===== config.mk =====
export PLATFORM = asap7
export DESIGN_NAME = mulaw_rt_fifo
export DESIGN_NICKNAME = d
export VERILOG_FILES = /design/src/rtl/mulaw_rt_fifo.sv
export SDC_FILE = /design/constraint.sdc
export NUM_CORES = 1
export LEC_CHECK = 0
export BUFFER_PORTS_ARGS = -buffer_cell BUFx2_ASAP7_75t_R
export CELL_PAD_IN_SITES_DETAIL_PLACEMENT = 1
export CELL_PAD_IN_SITES_GLOBAL_PLACEMENT = 1
export CORE_MARGIN = 2
export CORE_UTILIZATION = 45
export CORNER = BC
export CTS_BUF_LIST = BUFx8_ASAP7_75t_R BUFx16f_ASAP7_75t_R
export CTS_CLUSTER_DIAMETER = 30
export DETAILED_ROUTE_END_ITERATION = 12
export HOLD_SLACK_MARGIN = 5.0
export PLACE_DENSITY = 0.77
export SETUP_SLACK_MARGIN = 30.0
export SYNTH_ARGS = -nofsm -noshare
export SYNTH_HDL_FRONTEND = slang
export SYNTH_SLANG_ARGS = --single-unit

===== constraint.sdc =====
# times in ps, capacitances in fF
create_clock -name i_clk -period 364 [get_ports i_clk]
set_clock_uncertainty 20 [all_clocks]
set_input_delay 18.2 -clock i_clk [delete_from_list [all_inputs] [get_ports i_clk]]
set_output_delay 18.2 -clock i_clk [all_outputs]
set_load 2 [all_outputs]

===== src/rtl/mulaw_rt_fifo.sv =====
// Single-clock reference FIFO for the round-trip checker.
//   i_clk, i_rst      : clock, asynchronous active-high reset
//   i_flush           : empties the FIFO (pointers and count to zero)
//   i_push, i_din     : write request and data; dropped when full unless
//                       a pop happens in the same cycle
//   i_pop             : read request; o_dout is the current head
//   o_full, o_empty   : occupancy flags
//   o_count           : occupancy, 0..P_DEPTH
module mulaw_rt_fifo #(
  parameter int DATA_W  = 16,
  parameter int P_DEPTH = 16
) (
  input  logic                       i_clk,
  input  logic                       i_rst,
  input  logic                       i_flush,
  input  logic                       i_push,
  input  logic                       i_pop,
  input  logic [DATA_W-1:0]          i_din,
  output logic [DATA_W-1:0]          o_dout,
  output logic                       o_full,
  output logic                       o_empty,
  output logic [$clog2(P_DEPTH):0]   o_count
);

  localparam int AW = $clog2(P_DEPTH);
  localparam int CW = AW + 1;

  logic [DATA_W-1:0] mem [P_DEPTH];
  logic [AW-1:0]     wr_ptr;
  logic [AW-1:0]     rd_ptr;
  logic              wr_en;
  logic              rd_en;

  assign o_full  = (o_count == CW'(P_DEPTH));
  assign o_empty = (o_count == '0);
  assign o_dout  = mem[rd_ptr];

  // A full FIFO still accepts a write when the head leaves in the same cycle.
  assign wr_en = i_push && !i_flush && (!o_full || i_pop);
  assign rd_en = i_pop && !i_flush && !o_empty;

  always_ff @(posedge i_clk or posedge i_rst) begin
    if (i_rst) begin
      wr_ptr  <= '0;
      rd_ptr  <= '0;
      o_count <= '0;
    end else if (i_flush) begin
      wr_ptr  <= '0;
      rd_ptr  <= '0;
      o_count <= '0;
    end else begin
      if (wr_en) wr_ptr <= wr_ptr + AW'(1);
      if (rd_en) rd_ptr <= rd_ptr + AW'(1);
      case ({wr_en, rd_en})
        2'b10:   o_count <= o_count + CW'(1);
        2'b01:   o_count <= o_count - CW'(1);
        default: o_count <= o_count;
      endcase
    end
  end

  always_ff @(posedge i_clk) begin
    if (wr_en) mem[wr_ptr] <= i_din;
  end

endmodule


**Word-level counts from Yosys, hierarchy flattened**

Memories as Yosys holds them, arrays and structs flattened.
Cells that the tools add are included.

- Add/sub/neg operators: 4
- Equal/unequal tests: 3
- Multiplexer cells: 8
- Reduce and logical (&&, ||, !) cells: 12

Operators by type and width:

| operator | count |
|---|---|
| 2-to-1 mux 4 bit | 4 |
| one-hot mux 5 bit (2 select lines) | 1 |
| adder 4 x 1 -> 4 bit (second input constant) | 2 |
| adder 5 x 1 -> 5 bit (second input constant) | 1 |
| equality test 5 bit (second input constant) | 1 |
| zero test 5 bit | 1 |
| 2-to-1 mux 5 bit | 1 |
| subtractor 5 x 1 -> 5 bit (second input constant) | 1 |
| logical AND 1 bit | 4 |
| nonzero test 2 bit | 2 |
| zero test 1 bit | 3 |
| nonzero test 3 bit | 1 |
| equality test 2 x 1 -> 1 bit (second input constant) | 1 |
| equality test 2 bit (second input constant) | 1 |
| 2-to-1 mux 1 bit | 2 |
| logical OR 1 bit | 1 |

- Register bits after elaboration: 13
- Memory bits (writable): 256
- Input bits: 21
- Output and inout port bits: 23
- Logic and storage cells: 31
- Memories kept: 1

Memories:

| name | words | width | read ports | clocked after memory_dff | write ports | RTL line | RTL |
|---|---|---|---|---|---|---|---|
| mem | 16 | 16 | 1 | 0 | 1 | 28 | `logic [DATA_W-1:0] mem [P_DEPTH];` |

**Logic depth before layout (Yosys ltp)**

Gate-level depths: netlist of run 1.

- Word-level depth: 7
- Mapped depth: 12
- Gate-level depth less buffers: 11

**Worst setup path after synthesis of run 1**

Ideal clock, no wire load.

- Path kind: register to register
- From: register o_count[1]
- To: register o_count[3]
- Setup time: 14.9 ps
- Arrival: 281.9 ps
- Data required time: 329.1 ps
- Setup slack: 47.2 ps
- Stages on the path, launching flop included: 13
- Cell sequence: DFFASRHQNx1 > AND4x1 > BUFx6f > NAND2x1 > INVx2 > OR2x2 > OR3x2 > FAx1 > FAx1 > INVx1 > AND3x1 > AO21x1 > AO32x1

RTL lines:

| item | RTL line | RTL |
|---|---|---|
| start: declaration | 22 | `output logic [$clog2(P_DEPTH):0] o_count` |
| start signal: assignment | 55 | `2'b10: o_count <= o_count + CW'(1);` |
| start signal: assignment | 56 | `2'b01: o_count <= o_count - CW'(1);` |
| start signal: assignment | 57 | `default: o_count <= o_count;` |
| zero test 5 bit (*) | 35 | `assign o_empty = (o_count == '0);` |
| via o_empty | 21 | `output logic o_empty,` |
| zero test 1 bit (*) | 40 | `assign rd_en = i_pop && !i_flush && !o_empty;` |
| logical AND 1 bit (*) | 40 |  |
| equality test 2 x 1 -> 1 bit or equality test 2 bit (tied branches) | 54 | `case ({wr_en, rd_en})` |
| one-hot mux 5 bit (2 select lines) | 54 |  |
| 2-to-1 mux 5 bit | 47 | `end else if (i_flush) begin` |

The timed path passes the listed nets; every way through them passes the cells marked *.
A chain may end at the register's enable or synchronous reset.

**Worst setup path in the final report of run 1**

- From: register rd_ptr[1]
- To: output port o_dout[12]

- Word-level cells in the longest chain between the ends: 1

RTL lines:

| item | RTL line | RTL |
|---|---|---|
| start: declaration | 30 | `logic [AW-1:0] rd_ptr;` |
| start signal: assignment | 53 | `if (rd_en) rd_ptr <= rd_ptr + AW'(1);` |
| memory (16 x 16 bit) | n/a |  |
| end: declaration | 19 | `output logic [DATA_W-1:0] o_dout,` |

No other way between the ends.

==> reports/results.ini, run 1 <==
[run_status]
outcome=completed

[clock_tree]
cts_tree=done
cts-root-buf=BUFx8
clk_pin_slew_ps=12
cts_max_level=1
clock_latency_ps=65
clkSinkCount=269
cts_buffers=31
cts.path.max_buffers=3

[floorplan]
rows=74
io_pins=44
die-area_sq_um=583
start_util_pct=45.5
fp.dieH_um=24.2
die_w_um=24.2
core_sq_um=401

[worst_setup_path]
critical_path_class=reg -> out
worstPathMaxFanout=27
cpPeakStageDelay_ps=52
cp_cell_sequence=BUFx10 -> INVx2 -> BUFx5 -> AO21x1 -> AO221x1 -> OAI22x1 -> AO21x1 -> BUFx2
crit_family=buffers and inverters
cpMostUsedCell=AO21x1
crit_path_top_delay_cell=DFFASRHQNx1
r2r_slack_ps=43
cp.arrival_ps=285
path_buf_inv=4
worst_ep_required_time_ps=326
crit_path_start_kind=flop
endpoint_kind=output port

[synth]
ys_seq_area_share_pct=43.6
yosysWarnings=1
syn_area_per_cell_sq_um=0.139
synth_seq_cells=269
ys_async_sr_fraction_pct=4.83
netlist_area_sq_um=183
synthFlopType=DFFHQNx1
syn_inst=1317
ys_types=42

[layout]
fillers=2569
final_common_cell=DFFHQNx1
area_growth_pct=8.50
final_core_util_pct=49.4
layout.nets=1449
n_antenna_cell=0
drive_gt1_share_pct=39.7
final_cell_mix=DFFHQNx1 (256), BUFx2 (145), NAND2x1 (142)

[global_routing]
grtUsageTotal_pct=8.41
grt_pass1_vias=12000
grt.overflow.total=0
grt_start_max_net_pins=38
grt_first_pass_wirelength_um=6400

[routing]
via_count=12600
drc=0
postRouteAntennaNets=0
wl_per_cell_um=2.65
first_pass_iters=4
drt_iter0_drc=247
via_per_inst=7.94
finalWirelength_um=4220

[place]
dp_hpwl_um=2460
port_buffers=43
place_congestion=0.544

[sta]
fmax_ghz=3.09
setup_viol=0
period_minus_slack_ps=323
hold_viol=0
worstMarginPinSlew_ps=140
rsz0062_at_grt=no
fin_crit_sh_pct=88.9
finalSetupTns_ps=0
slew_headroom_pct=56.4
drv_slew=0

[power]
p_int_mw=2.32
clock_power_share_pct=25.1
power_frac_seq_pct=43.4
swShare_pct=30.3
power_frac_comb_pct=31.5
switchingPower_mw=1.01
p_leak_nw=129
ir_worst_vdd_uv=4980
finalPower_mw=3.33
power_density_nw_per_um2=16800

[hold_path]
hold_path_class=in -> reg

[flow_run]
cap_violations=0

==> power groups by stage <==
| stage | Combinational, mW | Clock [mW] | Sequential (mW) |
|---|---|---|---|
| 6_report | 1.05 | 0.838 | 1.45 |
| 5_1_grt | 1.10 | 0.875 | 1.45 |
| 4_1_cts | 1.05 | 0.843 | 1.45 |
| 3_5_place_dp | 0.982 | 0 | 1.49 |
| 3_3_place_gp | 0.975 | 0 | 1.49 |
| 2_1_floorplan | 0.828 | 0 | 1.47 |
==> cell families (layout without fill, tap and decap cells) <==
logic type                 after synthesis  in the layout  share of synthesized area, %
AOI/OAI and AO/OA                      478            478                          28.0
xor gates and xnor gates                 3              3                         0.271
adders and majority gates                2              2                         0.223
buffers and inverters                  147            261                          6.88
DFF                                    269            269                          43.6
other                                    1             13                        0.0239
and+or+nand+nor                        417            417                          21.0
==> path summary, 6_finish.rpt <==
path | startpoint | endpoint | cells past startpoint
worst max-delay path | rd_ptr[1] | o_dout[12] | 8
worst min-delay path | i_pop | o_count[4] | 6
min in group asynchronous | i_rst | o_count[1] | 8
max in group asynchronous | i_rst | wr_ptr[0] | 8
worst min register to register | mem[9][7] | mem[9][7] | 2
worst max register to register | o_count[0] | o_count[2] | 11
==> layout make-up <==
cell class	count	area [sq um]	area share, %
multi-input cells	900	90.6	45.7
flip-flops and latches	269	79.6	40.1
repair buffers	189	15.3	7.71
clock buffers	35	6.12	3.09
well taps	148	4.32	2.18
inverters	22	1.04	0.522
clock inverters	15	0.685	0.346
tie cells	13	0.569	0.287
==> cells in the mapped netlist (8+ instances only) <==
cell type / instances / area share (%)
AND2x2: 81 / 3.9
AND3x1: 21 / 1.0
AO21x1: 134 / 6.4
AO21x2: 102 / 5.7
AO221x1: 58 / 4.6
AOI21x1: 17 / 1.1
BUFx2: 101 / 4.0
BUFx6f: 15 / 1.2
DFFASRHQNx1: 13 / 2.7
DFFHQNx1: 256 / 41
INVx1: 20 / 0.48
NAND2x1: 142 / 6.8
NOR2x1: 134 / 6.4
OA211x2: 8 / 0.51
OA21x2: 128 / 7.1
OAI22x1: 12 / 0.96
OR2x2: 8 / 0.38
OR5x1: 10 / 0.64
==> timing repair <==
| item | CTS | global route |
|---|---|---|
| resized for setup | 3 | 10 |
| endpoints found under the hold margin | 282 | 0 |
| hold buffers | 102 | 0 |
| cloned | 0 | 2 |
| setup endpoints to repair | 16 | 15 |
| pin swaps | 0 | 1 |
| setup buffers | 4 | 6 |
==> registers in the layout (all words and copies together), names as in the netlist <==
name / flops
wr_ptr: 4
rd_ptr: 4
mem: 256
o_count: 5
==> worst min-delay path, cell delays in order <==
cell and delay [ps]:
BUFx2 10, BUFx2 13, BUFx2 16, OA211x2 21, NAND2x1 6, OA211x2 23
==> per-layer routing <==
metal	up-vias	wire length (um)	track usage, %
M1	4741	-	-
M2	7246	1680	19.3
M3	565	2120	18.1
M4	86	313	1.66
M5	0	101	1.43
M6	0	0	0
M7	-	0	0
==> through the flow <==
step / hold slack, ps / instance area (sq um) / setup WS (ps) / instances
after global placement: 20.0 / 182 / 54.0 / 1427
after global routing: 8.21 / 198 / 31.4 / 1591
after CTS: 6.18 / 197 / 31.3 / 1583
final: 9.72 / 198 / 40.5 / 1591
after floorplan: 0.751 / 183 / 47.2 / 1329
after detailed placement: 20.5 / 182 / 50.8 / 1427
No activity file was read; power rests on OpenSTA's default activity.
==> run 2: changes to the inputs <==
Settings changed: BUFFER_PORTS_ARGS -buffer_cell BUFx2_ASAP7_75t_R to unset, CTS_CLUSTER_SIZE set to 16, DONT_BUFFER_PORTS set to 1, MAX_ROUTING_LAYER set to M5, PLACE_DENSITY 0.77 to 0.76.
==> run 2 against run 1 <==
Net effect: register-to-register slack got worse by 4 ps; sequential share of layout area up 1.2 points; global-route usage grew 2.3 points; power is 9.3% lower; via count shrank 3.8%.
==> reports/results.ini, run 2 (same netlist as run 1, synthesis figures left out) <==
[sta]
fmax_ghz=3.08
setup_viol=0
slew_headroom_pct=45.0
finalSetupTns_ps=0
fin_crit_sh_pct=89.2
drv_slew=0
rsz0062_at_grt=no
period_minus_slack_ps=325
hold_viol=0
worstMarginPinSlew_ps=176

[clock_tree]
cts_tree=done
cts.path.max_buffers=3
clock_latency_ps=64
clk_pin_slew_ps=18
cts_max_level=1
clkSinkCount=269
cts_buffers=20
cts-root-buf=BUFx8

[layout]
top_regs=mem (256), o_count (5)
drive_gt1_share_pct=38.2
regMostFlops=mem
largest_register_ffs=256
ff_latch_area_sq_um=79.6
layout.nets=1412
final_cell_mix=DFFHQNx1 (256), NAND2x1 (142), AO21x1 (134)
area_growth_pct=5.43
multiInputGateArea_sq_um=90.6
fillers=2512
final_area_sq_um=193
final_common_cell=DFFHQNx1
n_antenna_cell=0

[place]
dp_hpwl_um=2440
place_congestion=0.597
placed_area_sq_um=179
port_buffers=0

[floorplan]
start_util_pct=45.5
rows=74
fp.dieH_um=24.2
die_w_um=24.2
io_pins=44
core_sq_um=401
die-area_sq_um=583

[worst_setup_path]
cp_cell_sequence=AND4x1 -> NAND2x1 -> INVx2 -> OR2x2 -> OR3x2 -> FAx1 -> FAx1 -> INVx1 -> AND3x1 -> AO21x1 -> AO32x1
endpoint_kind=flop
crit_family=simple AND/OR/NAND/NOR gates
worstPathMaxFanout=5
critical_path_class=reg -> reg
cpMostUsedCell=FAx1
worst_ep_required_time_ps=395
cp.arrival_ps=355
crit_path_start_kind=flop
crit_path_top_delay_cell=DFFASRHQNx1
path_buf_inv=2
cpPeakStageDelay_ps=60

[power]
p_int_mw=2.08
power_frac_comb_pct=31.9
clock_power_share_pct=20.4
swShare_pct=31.1
power_frac_seq_pct=47.7
power_density_nw_per_um2=15700
p_leak_nw=124
ir_worst_vdd_uv=4620
switchingPower_uw=940

[global_routing]
grtUsageTotal_pct=10.7
grt_start_max_net_pins=48
grt.overflow.total=0
grt_first_pass_wirelength_um=6270
grt_pass1_vias=11600

[routing]
first_pass_iters=4
drc=0
postRouteAntennaNets=0
wl_per_cell_um=2.66
drt_iter0_drc=297
via_per_inst=7.90
via_count=12200
finalWirelength_um=4090

[flow_run]
cap_violations=0

[run_status]
outcome=completed

[hold_path]
hold_path_class=in -> reg

-- run 2: cell types whose count changed in the layout (fill, tap and decap cells not counted) --
cell and delta:
BUFx10 -1, BUFx12f -1, BUFx2 -17, BUFx4 -2
BUFx5 -1, BUFx6f -4, BUFx8 -14, INVx1 -11
INVx3 -1
-- run 2: metrics by stage --
stage          util (%)  hold WS (ps)  setup WS [ps]  power [mW]  cells
3_3_place_gp       44.6          4.75           48.2        2.37   1382
4_1_cts            47.9          5.49           28.5        3.03   1537
3_5_place_dp       44.6          5.21           41.6        2.38   1382
6_report           48.0          7.19           39.2        3.02   1539
2_1_floorplan         -         0.751           47.2        2.29   1329
5_1_grt            48.0          5.29           30.2        3.11   1539
-- run 2: final timing paths --
check | startpoint | to | slack [ps] | cells past startpoint
worst max-delay path | o_count[1] | o_count[3] | 39 | 11
worst min-delay path | i_din[14] | mem[13][14] | 7 | 5
worst max register to register | o_count[1] | o_count[3] | 39 | 11
worst min register to register | mem[4][2] | mem[4][2] | 24 | 2
max in group asynchronous | i_rst | rd_ptr[1] | 286 | 8
min in group asynchronous | i_rst | o_count[3] | 22 | 8
-- run 2: area by class of cell --
cell class	instances	area share [%]
multi-input combinational	900	47.1
clock buffer	21	1.91
tie	13	0.295
tap	148	2.24
inverter	22	0.530
timing repair buffer	163	6.58
clock inverter	3	0.0757
sequential	269	41.3
-- run 2: power by group through the flow --
| stage | Combinational, mW | Sequential, mW | Clock (mW) |
|---|---|---|---|
| after floorplan | 0.828 | 1.47 | 0 |
| after global placement | 0.884 | 1.48 | 0 |
| after detailed placement | 0.890 | 1.49 | 0 |
| after CTS | 0.962 | 1.45 | 0.621 |
| after global routing | 1.01 | 1.45 | 0.651 |
| final | 0.965 | 1.44 | 0.617 |
-- run 2: what timing repair did --
item | in CTS | in global routing
endpoints found under the setup margin | 15 | 17
hold buffers | 128 | 0
setup buffers | 3 | 2
gates resized for setup | 1 | 1
pin swaps | 0 | 1
endpoints found under the hold margin | 282 | 0
-- run 2: worst register-to-register path: cells and delay by family (launching register included) --
kind	cells	stage delay, ps
DFF	1	60
buffers and inverters	2	25
and+or+nand+nor	5	113
adders and majority gates	2	65
AOI/OAI and AO/OA	2	29
-- run 2: metal layers --
| layer | track usage, % | wire length [um] | vias to the layer above | part of all wire, % |
|---|---|---|---|---|
| M1 | - | - | 4652 | - |
| M2 | 18.9 | 1660 | 6951 | 40 |
| M3 | 17.4 | 2040 | 481 | 50 |
| M4 | 1.70 | 290 | 71 | 7.1 |
| M5 | 1.51 | 106 | 0 | 2.6 |
| M6 | - | 0 | 0 | 0 |
| M7 | - | 0 | - | 0 |
